`config.mk`:
```
export PLATFORM = asap7
export DESIGN_NAME = snake_head_datapath
export DESIGN_NICKNAME = d
export VERILOG_FILES = /design/src/rtl/snake_pkg.sv /design/src/rtl/snake_head_datapath_move_tick_gen.sv /design/src/rtl/snake_head_datapath.sv
export SDC_FILE = /design/constraint.sdc
export NUM_CORES = 1
export LEC_CHECK = 0
export BUFFER_PORTS_ARGS = -buffer_cell BUFx2_ASAP7_75t_R
export CAP_MARGIN = 0
export CORE_MARGIN = 1
export CORE_UTILIZATION = 58
export CORNER = BC
export CTS_BUF_LIST = BUFx8_ASAP7_75t_R BUFx16f_ASAP7_75t_R
export DETAILED_ROUTE_END_ITERATION = 12
export PLACE_DENSITY = 0.82
export SETUP_SLACK_MARGIN = 20.0
export SYNTH_ARGS = -nofsm -noshare
export SYNTH_HDL_FRONTEND = slang
export SYNTH_SLANG_ARGS = --single-unit
```
`constraint.sdc`:
```
# times in ps, capacitances in fF
create_clock -name clk -period 306 [get_ports clk]
set_input_delay 0 -clock clk [delete_from_list [all_inputs] [get_ports clk]]
set_output_delay 0 -clock clk [all_outputs]
set_load 1 [all_outputs]
```
`src/rtl/snake_pkg.sv`:
```
// Shared definitions for the snake game pipeline: direction and FSM state
// encodings, grid geometry (also used by the fruit stage) and default timing.
// Optional feature macro consumed by this slice: SNAKE_WALL_WRAP_EN.
package snake_pkg;

    // Direction encoding; opposite directions differ only in bit 0.
    localparam logic [1:0] DIR_UP    = 2'd0;
    localparam logic [1:0] DIR_DOWN  = 2'd1;
    localparam logic [1:0] DIR_LEFT  = 2'd2;
    localparam logic [1:0] DIR_RIGHT = 2'd3;

    // Head FSM state encoding.
    localparam logic [1:0] ST_IDLE = 2'd0;
    localparam logic [1:0] ST_RUN  = 2'd1;
    localparam logic [1:0] ST_DEAD = 2'd2;

    // Pixel grid shared with the fruit stage.
    localparam int X_MIN   = 140;
    localparam int X_MAX   = 908;
    localparam int Y_MIN   = 140;
    localparam int Y_MAX   = 908;
    localparam int STEP_X  = 32;
    localparam int STEP_Y  = 64;
    localparam int START_X = 396;
    localparam int START_Y = 396;

    // Defaults for the tunable parameters of the head datapath.
    localparam int DEF_MOVE_DIV  = 2250;
    localparam int DEF_MAX_LEN   = 63;
    localparam int START_LEN     = 3;

    // Direction that would reverse the snake onto itself.
    function automatic logic [1:0] opposite_dir(input logic [1:0] d);
        return d ^ 2'b01;
    endfunction

endpackage

```
`src/rtl/snake_head_datapath_move_tick_gen.sv`:
```
// Move-rate divider: counts 0..DIV-1 while enabled and pulses tick on the
// last count, wrapping to 0 in the same cycle. clr holds the count at 0.
module move_tick_gen #(
    parameter int DIV = 2250
) (
    input  logic clk,
    input  logic reset,
    input  logic en,
    input  logic clr,
    output logic tick
);

    localparam int W = (DIV > 1) ? $clog2(DIV) : 1;
    localparam logic [W-1:0] LAST = W'(DIV - 1);

    logic [W-1:0] cnt;

    // Divider counter: synchronous clear has priority over counting.
    always_ff @(posedge clk or posedge reset) begin
        if (reset) begin
            cnt <= '0;
        end else if (clr) begin
            cnt <= '0;
        end else if (en) begin
            cnt <= (cnt == LAST) ? '0 : cnt + W'(1);
        end
    end

    assign tick = en && !clr && (cnt == LAST);

endmodule

```
`src/rtl/snake_head_datapath.sv`:
```
// Snake head datapath: moves the head one grid cell per move tick in the
// player-selected direction, grows length/score on fruit_en, and detects
// wall exits. Defining SNAKE_WALL_WRAP_EN makes walls wrap instead of kill.
//
// FSM: IDLE --start--> RUN --wall exit on a tick--> DEAD --start--> RUN.
// dbg_state exposes the FSM state (ST_IDLE/ST_RUN/ST_DEAD) for checkers.
module snake_head_datapath
    import snake_pkg::*;
#(
    parameter int MOVE_DIV = DEF_MOVE_DIV,
    parameter int MAX_LEN  = DEF_MAX_LEN
) (
    input  logic        clk,
    input  logic        reset,
    input  logic        start,
    input  logic        btn_up,
    input  logic        btn_down,
    input  logic        btn_left,
    input  logic        btn_right,
    input  logic        fruit_en,
    output logic [11:0] snake_x,
    output logic [11:0] snake_y,
    output logic [5:0]  snake_len,
    output logic [7:0]  score,
    output logic        game_over,
    output logic        move_tick,
    output logic [1:0]  dbg_state
);

    localparam logic [11:0] X_LO      = 12'(X_MIN);
    localparam logic [11:0] X_HI      = 12'(X_MAX);
    localparam logic [11:0] Y_LO      = 12'(Y_MIN);
    localparam logic [11:0] Y_HI      = 12'(Y_MAX);
    localparam logic [11:0] SX        = 12'(STEP_X);
    localparam logic [11:0] SY        = 12'(STEP_Y);
    localparam logic [11:0] X_LEFT_OK = 12'(X_MIN + STEP_X);
    localparam logic [11:0] X_RGHT_OK = 12'(X_MAX - STEP_X);
    localparam logic [11:0] Y_UP_OK   = 12'(Y_MIN + STEP_Y);
    localparam logic [11:0] Y_DOWN_OK = 12'(Y_MAX - STEP_Y);
    localparam logic [11:0] X_START   = 12'(START_X);
    localparam logic [11:0] Y_START   = 12'(START_Y);
    localparam logic [5:0]  LEN_START = 6'(START_LEN);
    localparam logic [5:0]  LEN_MAX   = 6'(MAX_LEN);

    logic [1:0]  state;
    logic [1:0]  direction;
    logic [1:0]  pending;
    logic        running;
    logic        restart;
    logic        req_valid;
    logic [1:0]  req_dir;
    logic [1:0]  committed;
    logic        accept;
    logic        wall_hit;
    logic [11:0] next_x;
    logic [11:0] next_y;

    assign running   = (state == ST_RUN);
    assign restart   = (state == ST_DEAD) && start;
    assign game_over = (state == ST_DEAD);
    assign dbg_state = state;

    move_tick_gen #(
        .DIV (MOVE_DIV)
    ) u_tick (
        .clk   (clk),
        .reset (reset),
        .en    (running),
        .clr   (!running),
        .tick  (move_tick)
    );

    // Button decode with up > down > left > right priority. On a tick cycle
    // the pending direction becomes the committed one, so reversal is judged
    // against it; the move itself still uses the pending value from before
    // this cycle's request.
    always_comb begin
        req_valid = btn_up | btn_down | btn_left | btn_right;
        req_dir   = DIR_RIGHT;
        if (btn_up)        req_dir = DIR_UP;
        else if (btn_down) req_dir = DIR_DOWN;
        else if (btn_left) req_dir = DIR_LEFT;
        committed = move_tick ? pending : direction;
        accept    = req_valid && (req_dir != opposite_dir(committed))
                    && (state != ST_DEAD);
    end

    // Next head cell in the pending direction, with the wall test made on the
    // current position so the 12-bit coordinates never underflow.
    always_comb begin
        wall_hit = 1'b0;
        next_x   = snake_x;
        next_y   = snake_y;
        case (pending)
            DIR_UP: begin
                if (snake_y < Y_UP_OK) begin
`ifdef SNAKE_WALL_WRAP_EN
                    next_y = Y_HI;
`else
                    wall_hit = 1'b1;
`endif
                end else begin
                    next_y = snake_y - SY;
                end
            end
            DIR_DOWN: begin
                if (snake_y > Y_DOWN_OK) begin
`ifdef SNAKE_WALL_WRAP_EN
                    next_y = Y_LO;
`else
                    wall_hit = 1'b1;
`endif
                end else begin
                    next_y = snake_y + SY;
                end
            end
            DIR_LEFT: begin
                if (snake_x < X_LEFT_OK) begin
`ifdef SNAKE_WALL_WRAP_EN
                    next_x = X_HI;
`else
                    wall_hit = 1'b1;
`endif
                end else begin
                    next_x = snake_x - SX;
                end
            end
            default: begin
                if (snake_x > X_RGHT_OK) begin
`ifdef SNAKE_WALL_WRAP_EN
                    next_x = X_LO;
`else
                    wall_hit = 1'b1;
`endif
                end else begin
                    next_x = snake_x + SX;
                end
            end
        endcase
    end

    // FSM and direction registers.
    always_ff @(posedge clk or posedge reset) begin
        if (reset) begin
            state     <= ST_IDLE;
            direction <= DIR_RIGHT;
            pending   <= DIR_RIGHT;
        end else begin
            case (state)
                ST_IDLE: begin
                    if (accept) pending <= req_dir;
                    if (start)  state   <= ST_RUN;
                end
                ST_RUN: begin
                    if (accept) pending <= req_dir;
                    if (move_tick) begin
                        direction <= pending;
                        if (wall_hit) state <= ST_DEAD;
                    end
                end
                ST_DEAD: begin
                    if (start) begin
                        state     <= ST_RUN;
                        direction <= DIR_RIGHT;
                        pending   <= DIR_RIGHT;
                    end
                end
                default: state <= ST_IDLE;
            endcase
        end
    end

    // Head position: advance on a legal tick, reload on restart.
    always_ff @(posedge clk or posedge reset) begin
        if (reset) begin
            snake_x <= X_START;
            snake_y <= Y_START;
        end else if (restart) begin
            snake_x <= X_START;
            snake_y <= Y_START;
        end else if (running && move_tick && !wall_hit) begin
            snake_x <= next_x;
            snake_y <= next_y;
        end
    end

    // Length and score: saturating growth on fruit while running.
    always_ff @(posedge clk or posedge reset) begin
        if (reset) begin
            snake_len <= LEN_START;
            score     <= 8'd0;
        end else if (restart) begin
            snake_len <= LEN_START;
            score     <= 8'd0;
        end else if (running && fruit_en) begin
            if (snake_len != LEN_MAX) snake_len <= snake_len + 6'd1;
            if (score != 8'hFF)       score     <= score + 8'd1;
        end
    end

endmodule
```
==> results of run 1 <==
## kinds of logic after synthesis
| group | share of synthesized area |
|---|---|
| AO/OA/AOI/OAI | 0.131 |
| flip-flops | 0.403 |
| AND/OR/NAND/NOR | 0.312 |
| XOR/XNOR | 0.0451 |
| buffers and inverters | 0.0930 |
| adder cells (fa/ha/maj) | 0.0141 |
| other | 0.00202 |
## metrics by stage
stage / power (W) / setup slack, ps / area, um^2 / std cells
after global placement: 0.000781 / 50.7 / 49.2 / 463
after floorplan: 0.000708 / 47.0 / 45.5 / 373
after detailed placement: 0.000787 / 46.4 / 49.2 / 463
final: 0.000955 / 42.6 / 51.1 / 477
after global routing: 0.000986 / 34.5 / 51.1 / 477
after CTS: 0.000957 / 44.5 / 51.1 / 477
## registers in the layout (all words and copies together), names as in the netlist
signal      flops
pending         2
score           8
snake_x         7
snake_y         7
dbg_state       2
u_tick.cnt     12
direction       2
snake_len       6
## power by group
part / internal, W / switching [W]
sequential: 0.000258 / 0.0000710
clock: 0.0000821 / 0.0000876
combinational: 0.000225 / 0.000231
total: 0.000565 / 0.000390
## cell usage in the layout (no fill, tap or decap), types with 6 or more instances in the layout
cell type,Yosys,routed
AND2x2,16,16
AND3x1,29,29
AND4x1,9,9
AO21x1,11,11
BUFx2,15,48
BUFx3,2,6
DFFASRHQNx1,46,46
INVx1,49,49
NAND2x1,24,24
NOR2x1,8,8
OA211x2,7,7
OA21x2,11,11
OAI21x1,9,9
OR2x2,6,6
OR3x1,11,11
OR5x1,8,8
TIEHIx1,1,46
TIELOx1,1,7
XNOR2x2,8,8
## routing by layer
layer	up-vias	GRT usage
M1	1203	-
M6	0	0
M3	214	0.190
M4	37	0.0245
M2	1700	0.198
M5	0	0.0233
M7	-	0
## layout make-up
| class | count | area [um^2] | area share |
|---|---|---|---|
| clock buffer | 5 | 0.875 | 0.0171 |
| clock inverter | 3 | 0.510 | 0.00999 |
| inverter | 52 | 2.35 | 0.0460 |
| multi-input combinational | 202 | 21.7 | 0.426 |
| sequential | 46 | 17.4 | 0.342 |
| tap | 62 | 1.81 | 0.0354 |
| tie | 53 | 2.32 | 0.0454 |
| timing repair buffer | 54 | 4.02 | 0.0788 |
## path summary, 6_finish.rpt
check | startpoint | end | slack [ps]
worst max register to register | pending[1]$_DFFE_PP1P_ | snake_x[10]$_DFFE_PP0P_ | 43
worst max-delay path | pending[1]$_DFFE_PP1P_ | snake_x[10]$_DFFE_PP0P_ | 43
min in group asynchronous | reset | u_tick.cnt[0]$_DFF_PP0_ | 8
worst min register to register | snake_x[11]$_DFFE_PP0P_ | snake_x[11]$_DFFE_PP0P_ | 44
max in group asynchronous | reset | snake_y[3]$_DFFE_PP1P_ | 255
worst min-delay path | btn_left | pending[0]$_DFFE_PP1P_ | 3
## tightest hold or removal path, cell delays in order
cell,delay [ps]
BUFx2,12
AO21x1,16
NAND2x1,6
OA21x2,18
==> results.txt, run 1 <==
Filler cells -> 381
CP peak stage delay -> 46 ps
Post-cts hold buffer count -> 6
Core area -> 71.9 um^2
Worst-Skew Late Latency -> 38 ps
Hold Vio Cnt, Final -> 0
Final clock skew -> 2.50 ps
Final Core Density -> 0.710
Synth Register Bits -> 46
P_leak -> 27.3 nW
CTS clock-pin slew for the worst setup and hold paths -> 15 ps
Status -> completed
Postcts setup bufs -> 0
Hold depth -> 4
Largest area contributor in the synthesized netlist -> DFFASRHQNx1
RSZ-0062 raised after global routing -> false
CTS buffer count -> 5
Antenna Cells -> 0
Total GRT Usage -> 0.0898
Stages on the worst setup path -> 10
Initial core utilization -> 0.602
Max VDD drop -> 4.21 mV
Yosys top cell area share -> 0.403
Area delta synth->final -> 18.0%
DR DRC count -> 0
CTS tree -> done
Cts repair resizes -> 0
IO buf count -> 42
Max FO, Critical Path -> 8
Slew Limit Fails -> 0
Die H -> 10.6 um
CP max stage cell -> DFFASRHQNx1
Number of cell rows -> 31
Total clock sinks -> 46
Cells after Synth -> 322
Detail-routed via count per cell -> 6.61
Starting DRC count in detailed routing -> 131
Post-synthesis average cell area -> 0.134 um^2
FF-to-FF path depth -> 10
Setup crit start kind -> register
Max-cap viol count -> 0
Full die area -> 113 um^2
Global-route wire length before repair -> 1330 um
Top FF cell, synth -> DFFASRHQNx1
Period utilisation layout -> 0.861
Crit Path Class -> register to register
Synthesized cell area -> 43.3 um^2
Final HPWL from detailed placement -> 613 um
Commonest cells post-synth -> INVx1, DFFASRHQNx1, AND3x1
Fraction of layout cells with a size suffix above 1 -> 0.304
Boundary pin count -> 50
Minimum clock period -> 263 ps
Clock Tree Buf Depth -> 2
Final net count -> 425
Count of final setup violators -> 0
Asr flop ratio synth -> 1.00
CP top delay family -> simple AND/OR/NAND/NOR gates
DR WL M3 -> 412 um
Worst path bufs/invs -> 3
Count leader, synth -> INVx1
Total Wirelength -> 796 um
Die width -> 10.6 um
Power per cell area -> 18700 mW/mm^2
Post-synthesis sequential area ratio -> 0.403
YS warnings -> 1
ANT nets after route -> 0
M2 Wirelength -> 260 um
H-tree depth -> 2
CP required -> 332 ps
Wire per inst -> 1.67 um
Worst hold slack -> 3.32 ps
M4 WL -> 95 um
Setup TNS -> 0 ps
Unique masters post-synth -> 43
WP data arrival -> 289 ps
Vias in the first global route -> 2942
Crit path capture type -> register
Worst min-delay path class -> input pin to register
Relative slew slack -> 0.741
Root Driver -> BUFx8
GPL Wtd Cong -> 0.539
First drt pass iteration count -> 4
Remaining Overflow, GRT -> 0
Via count -> 3154
Worst slew pin tran -> 82.7 ps
Synth top area cells -> DFFASRHQNx1, AND3x1, INVx1
Top Metal Used -> M5
Crit-path cells -> INVx2, NAND2x1, INVx1, FAx1, INVx1, FAx1, OR4x1, NAND2x1, AO21x1, AND3x1
Pin count of the biggest net entering global routing -> 28
Fmax -> 3800 MHz
Power figures use the tool's default switching activity.
==> run 2: changes to the inputs <==
Settings changed: ABC_AREA from default to 1, CORE_UTILIZATION 58 to 59, MAX_ROUTING_LAYER from default to M5.
==> results.txt, run 2 <==
Status -> completed
Final net count -> 518 (+22%)
Number of cell rows -> 34 (+9.7%)
Power per cell area -> 12800 mW/mm^2 (-31%)
Via count -> 3683 (+17%)
Vias in the first global route -> 3536 (+20%)
Fmax -> 3860 MHz (+1.8%)
Count of final setup violators -> 0 (unchanged)
YS warnings -> 1 (unchanged)
Hold depth -> 4 (unchanged)
WP data arrival -> 283 ps (-6 ps)
Slew Limit Fails -> 0 (unchanged)
Root Driver -> BUFx8
Sw frac -> 0.393 (-0.0147)
P_leak -> 34.5 nW (+26%)
IO buf count -> 42 (unchanged)
Period utilisation layout -> 0.846 (-0.0151)
Reg power frac -> 0.391 (+0.046)
CP dominant cell by count -> FAx1
Post-synthesis compound-gate area fraction -> 0.168 (+0.0371)
Initial core utilization -> 0.612 (+0.00958)
Fraction of layout cells with a size suffix above 1 -> 0.252 (-0.0516)
Area delta synth->final -> 13.9%
Clock Tree Buf Depth -> 2 (unchanged)
Pin count of the biggest net entering global routing -> 47 (+68%)
Total GRT Usage -> 0.119 (+0.0292)
Clock network fraction of total power -> 0.213 (+0.035)
Unique masters post-synth -> 39 (-9.3%)
Post-synthesis sequential area ratio -> 0.328 (-0.0743)
Final HPWL from detailed placement -> 742 um (+21%)
Asr flop ratio synth -> 1.00 (unchanged)
Adder-cell share of the synthesized area -> 0.0115 (-0.00261)
Worst min-delay path class -> input pin to register
Filler cells -> 475 (+25%)
Commonest cells post-synth -> INVx1, NAND2x1, DFFASRHQNx1
ANT nets after route -> 0 (unchanged)
Boundary pin count -> 50 (unchanged)
Max-cap viol count -> 0 (unchanged)
Setup TNS -> 0 ps (unchanged)
XOR/XNOR Fraction of Synth Area -> 0.0514 (+0.00623)
Hold Vio Cnt, Final -> 0 (unchanged)
Setup ws final -> 47.2 ps (+4.61 ps)
Psw -> 0.000306 W (-22%)
Post-route cell area -> 60.5 um^2 (+18%)
Yosys top cell area share -> 0.328 (-0.0743)
Dpl cells -> 564 (+22%)
CP peak stage delay -> 67 ps (+20 ps)
Count leader, synth -> INVx1
Largest family of logic cells by synthesized area -> simple AND/OR/NAND/NOR gates
Postcts setup bufs -> 0 (unchanged)
Synth Register Bits -> 46 (unchanged)
Largest area contributor in the synthesized netlist -> DFFASRHQNx1
Die width -> 11.5 um (+8.0%)
Commonest cells after routing, fill and taps aside -> INVx1, NAND2x1, DFFASRHQNx1, TIEHIx1, BUFx2
Worst path bufs/invs -> 2 (-1)
DR DRC count -> 0 (unchanged)
Placed Area -> 59.1 um^2 (+20%)
Simple-gate portion of the synthesized area -> 0.340 (+0.0279)
Cts repair resizes -> 0 (unchanged)
Detail-routed via count per cell -> 6.39 (-3.3%)
Crit-path cells -> INVx6, NOR2x2, FAx1, INVx1, FAx1, AO21x1, NAND2x1, XOR2x2, NAND3x1, OAI21x1
Max VDD drop -> 3.87 mV (-8.1%)
Total clock sinks -> 46 (unchanged)
CP top delay family -> flip-flops
First drt pass iteration count -> 4 (unchanged)
Synthesized cell area -> 53.1 um^2 (+23%)
H-tree depth -> 2 (unchanged)
Die H -> 11.5 um (+8.0%)
Top FF cell, synth -> DFFASRHQNx1
Combinational Power Share -> 0.396 (-0.082)
Global-route wire length before repair -> 1610 um (+21%)
CP max stage cell -> DFFASRHQNx1
Crit path capture type -> register
Minimum clock period -> 259 ps (-4.61 ps)
Wire per inst -> 1.67 um (-0.13%)
CTS buffer count -> 5 (unchanged)
Worst slack, placed -> 51.7 ps (+5.28 ps)
Post-synthesis average cell area -> 0.127 um^2 (-5.3%)
Crit Path Class -> register to register
Biggest register -> u_tick.cnt
CP required -> 330 ps (-2 ps)
Setup crit start kind -> register
FF-to-FF path depth -> 10 (unchanged)
Number of non-filler instances in the completed layout -> 576 (+21%)
GPL Wtd Cong -> 0.663 (+23%)
Full die area -> 132 um^2 (+17%)
Biggest regs -> u_tick.cnt: 12 flops, score: 8 flops
Synth top area cells -> DFFASRHQNx1, NAND2x1, NOR2x1
Internal Power -> 0.000471 W (-17%)
Commonest non-fill, non-tap cell in the layout -> INVx1
CTS tree -> done
Core area -> 86.8 um^2 (+21%)
Cells after Synth -> 417 (+30%)
Stages on the worst setup path -> 10 (unchanged)
Max FO, Critical Path -> 8 (unchanged)
Total Wirelength -> 960 um (+21%)
Remaining Overflow, GRT -> 0 (unchanged)
R2R Setup Slk -> 47 ps (+5 ps)
Post-cts hold buffer count -> 4 (-2)
Worst-Skew Late Latency -> 38 ps (about the same)
Antenna Cells -> 0 (unchanged)
Number of flip-flops under the largest register name -> 12 (unchanged)
RSZ-0062 raised after global routing -> false
CTS clock-pin slew for the worst setup and hold paths -> 15 ps (about the same)
Worst slew pin tran -> 116 ps (+33.1 ps)
Final clock skew -> 2.32 ps (-0.178 ps)
Relative slew slack -> 0.638 (-0.103)
Starting DRC count in detailed routing -> 96 (-27%)
run 2: changes by cell type after synthesis, moves of 9 or more:
cell     change
AO21x1      +15
AOI21x1     +18
INVx1       +17
NAND2x1     +24
NOR2x1      +36
OAI21x1     +13
OR3x1        -9
XOR2x2      +15
run 2: metal layers:
metal	wire length, um	track usage	share of wire	vias to the layer above
M1	-	-	-	1421
M2	355	0.207	0.37	2012
M3	486	0.190	0.51	212
M4	80	0.0186	0.083	38
M5	37	0.0289	0.039	0
M6	0	-	0	0
M7	0	-	0	-
run 2: final timing paths:
path	startpoint	end
setup reg to reg	pending[0]$_DFFE_PP1P_	snake_x[10]$_DFFE_PP0P_
min in group asynchronous	reset	u_tick.cnt[10]$_DFF_PP0_
hold reg to reg	snake_x[6]$_DFFE_PP0P_	snake_x[6]$_DFFE_PP0P_
setup / recovery	pending[0]$_DFFE_PP1P_	snake_x[10]$_DFFE_PP0P_
max in group asynchronous	reset	snake_y[7]$_DFFE_PP1P_
hold / removal	fruit_en	snake_len[5]$_DFFE_PP0P_
run 2: cells by family after synthesis:
logic type / count (synthesis)
xor gates and xnor gates: 17
and+or+nand+nor: 172
adders and majority gates: 3
buffers and inverters: 94
AOI/OAI and AO/OA: 83
DFF: 46
other: 2
run 2: worst reg2reg max path, stage delays in order (launching register included):
cell	delay, ps
DFFASRHQNx1	67
INVx6	17
NOR2x2	24
FAx1	25
INVx1	19
FAx1	26
AO21x1	18
NAND2x1	7
XOR2x2	25
NAND3x1	9
OAI21x1	8
run 2: per-stage QoR:
step	util	hold slack (ps)	total power, W
2_1_floorplan	-	2.34	0.000570
3_3_place_gp	0.681	23.6	0.000610
3_5_place_dp	0.681	23.7	0.000615
4_1_cts	0.697	2.98	0.000779
5_1_grt	0.697	3.94	0.000804
6_report	0.697	3.64	0.000777
run 2: power groups by stage:
stage / registers (W) / clock network, W / logic, W
after detailed placement: 0.000309 / 0 / 0.000306
after floorplan: 0.000301 / 0 / 0.000269
final: 0.000304 / 0.000165 / 0.000308
after CTS: 0.000304 / 0.000167 / 0.000308
after global routing: 0.000308 / 0.000173 / 0.000323
after global placement: 0.000308 / 0 / 0.000302
run 2: cell type report:
type                    instances  area [um^2]  share of cell area
repair buffers                 50         3.70              0.0612
tie cells                      53         2.32              0.0383
inverters                      76         3.62              0.0598
clock buffers                   5        0.875              0.0145
multi-input cells             275         30.3               0.501
clock inverters                 3        0.248             0.00410
well taps                      68         1.98              0.0328
flip-flops and latches         46         17.4               0.288
==> run 3: changes to the inputs <==
Settings changed: ABC_AREA 1 to 0, CORE_UTILIZATION 59 to 52, PLACE_DENSITY 0.82 to 0.78.
Clock period 306 ps to 214 ps, I/O delays scaled along.
==> results.txt, run 3 (synthesized netlist as in run 1, its figures left out) <==
Detail-routed via count per cell -> 6.39 (about the same)
Slew Limit Fails -> 0 (unchanged)
P_leak -> 36.0 nW (+4.3%)
Worst slew pin tran -> 146 ps (+30.0 ps)
CTS tree -> done
RSZ-0062 raised after global routing -> true
Commonest non-fill, non-tap cell in the layout -> BUFx3
Max-cap viol count -> 0 (unchanged)
Clock network fraction of total power -> 0.150 (-0.063)
Setup TNS -> -106 ps (-106 ps)
Reg power frac -> 0.289 (-0.102)
Filler cells -> 400 (-16%)
Clock Tree Buf Depth -> 2 (unchanged)
Combinational Power Share -> 0.561 (+0.165)
Remaining Overflow, GRT -> 0 (unchanged)
Biggest regs -> u_tick.cnt: 12 flops, score: 8 flops
Pin count of the biggest net entering global routing -> 47 (unchanged)
Period utilisation layout -> 1.11 (+0.259)
Number of flip-flops under the largest register name -> 12 (unchanged)
Area delta synth->final -> 33.7%
Max FO, Critical Path -> 5 (-3)
Worst min-delay path class -> input pin to asynchronous set/reset pin
Setup crit start kind -> register
Total clock sinks -> 46 (unchanged)
WP data arrival -> 261 ps (-22 ps)
Die H -> 11.1 um (-3.2%)
Final net count -> 485 (-6.4%)
Setup ws final -> -22.5 ps (-69.7 ps)
CP required -> 238 ps (-92 ps)
GPL Wtd Cong -> 0.584 (-12%)
Final HPWL from detailed placement -> 656 um (-12%)
Commonest cells after routing, fill and taps aside -> BUFx3, INVx1, DFFASRHQNx1, TIEHIx1, BUFx2
Worst-Skew Late Latency -> 38 ps (about the same)
Via count -> 3458 (-6.1%)
Number of cell rows -> 33 (-2.9%)
Pwr Total -> 0.00156 W (+100%)
Die width -> 11.1 um (-3.2%)
Fraction of layout cells with a size suffix above 1 -> 0.423 (+0.171)
Minimum clock period -> 236 ps (-22.3 ps)
Relative slew slack -> 0.544 (-0.0937)
Psw -> 0.000619 W (+100%)
Final clock skew -> 3.52 ps (+1.19 ps)
Power per cell area -> 27000 mW/mm^2 (+110%)
Final Core Density -> 0.716 (+0.0188)
Worst hold slack -> -2.12 ps (-5.76 ps)
Crit Path Class -> register to register
Antenna Cells -> 0 (unchanged)
FF-to-FF path depth -> 9 (-1)
H-tree depth -> 2 (unchanged)
First drt pass iteration count -> 3 (-1)
Total GRT Usage -> 0.117 (-0.00161)
Total Wirelength -> 920 um (-4.2%)
ANT nets after route -> 0 (unchanged)
Internal Power -> 0.000945 W (+100%)
Worst slack, placed -> -17.1 ps (-68.8 ps)
IO buf count -> 42 (unchanged)
Biggest register -> u_tick.cnt
CTS buffer count -> 5 (unchanged)
DR DRC count -> 0 (unchanged)
Global-route wire length before repair -> 1480 um (-8.3%)
Crit path capture type -> register
Boundary pin count -> 50 (unchanged)
Starting DRC count in detailed routing -> 77 (-20%)
Count of final setup violators -> 10 (+10)
Failing checks -> negative hold slack, negative setup slack
Sw frac -> 0.396 (+0.00263)
Initial core utilization -> 0.536 (-0.0764)
Hold Vio Cnt, Final -> 9 (+9)
Max VDD drop -> 8.62 mV (+120%)
Vias in the first global route -> 3287 (-7.0%)
CTS clock-pin slew for the worst setup and hold paths -> 14 ps (about the same)
Wire per inst -> 1.70 um (+2.0%)
Core area -> 80.8 um^2 (-6.8%)
Status -> finished with violations
Root Driver -> BUFx8
Fmax -> 4230 MHz (+9.4%)
Full die area -> 124 um^2 (-6.2%)
-- run 3: power by group through the flow --
| stage | Sequential, W | Clock, W | Combinational [W] |
|---|---|---|---|
| after floorplan | 0.000457 | 0 | 0.000578 |
| after global placement | 0.000463 | 0 | 0.000740 |
| after detailed placement | 0.000464 | 0 | 0.000747 |
| after CTS | 0.000456 | 0.000234 | 0.000828 |
| after global routing | 0.000458 | 0.000243 | 0.000911 |
| final | 0.000452 | 0.000234 | 0.000878 |
-- run 3: metrics by stage --
stage	cells	hold WS (ps)	cell area, um^2
after floorplan	373	7.51	46.1
after global placement	502	23.3	52.9
after detailed placement	502	24.1	52.9
after CTS	531	0.0506	56.6
after global routing	541	0.990	57.9
final	541	-2.12	57.9
-- run 3: layout make-up --
cell class / count / area (um^2) / area share
Clock inverter: 3 / 0.248 / 0.00428
Timing Repair Buffer: 113 / 9.74 / 0.168
Sequential cell: 46 / 17.4 / 0.301
Multi-Input combinational cell: 203 / 22.9 / 0.395
Inverter: 52 / 2.45 / 0.0423
Tap cell: 66 / 1.92 / 0.0333
Clock buffer: 5 / 0.875 / 0.0151
Tie cell: 53 / 2.32 / 0.0401
-- run 3: worst paths after layout --
kind / from / slack [ps] / endpoint
worst max-delay path: pending[0]$_DFFE_PP1P_ / -22 / snake_x[8]$_DFFE_PP1P_
worst min-delay path: reset / -2 / u_tick.cnt[1]$_DFF_PP0_
worst max register to register: pending[0]$_DFFE_PP1P_ / -22 / snake_x[8]$_DFFE_PP1P_
worst min register to register: snake_x[11]$_DFFE_PP0P_ / 43 / snake_x[11]$_DFFE_PP0P_
max in group asynchronous: reset / 137 / pending[1]$_DFFE_PP1P_
min in group clk: fruit_en / 1 / score[0]$_DFFE_PP0P_
-- run 3: metal layers --
| layer | vias to the layer above | routed length [um] | GRT usage |
|---|---|---|---|
| M1 | 1324 | - | - |
| M2 | 1858 | 320 | 0.199 |
| M3 | 243 | 484 | 0.200 |
| M4 | 33 | 92 | 0.0176 |
| M5 | 0 | 22 | 0.0173 |
| M6 | 0 | 0 | - |
| M7 | - | 0 | - |
-- run 3: repair_timing --
action / 4_1_cts / 5_1_grt
setup buffers: 16 / 10
gates cloned: 1 / 0
hold buffers: 4 / 0
hold endpoints to repair: 21 / 0
gates resized for setup: 16 / 8
pin swaps: 29 / 21
endpoints found under the setup margin: 24 / 23
-- run 3: critical path, cell delays in order (launching register included) --
cell         delay (ps)
DFFASRHQNx1          59
NAND2x2              17
INVx3                 8
FAx1                 19
INVx1                18
FAx1                 31
BUFx3                20
XNOR2x2              26
AND3x1               14
OAI21x1               9
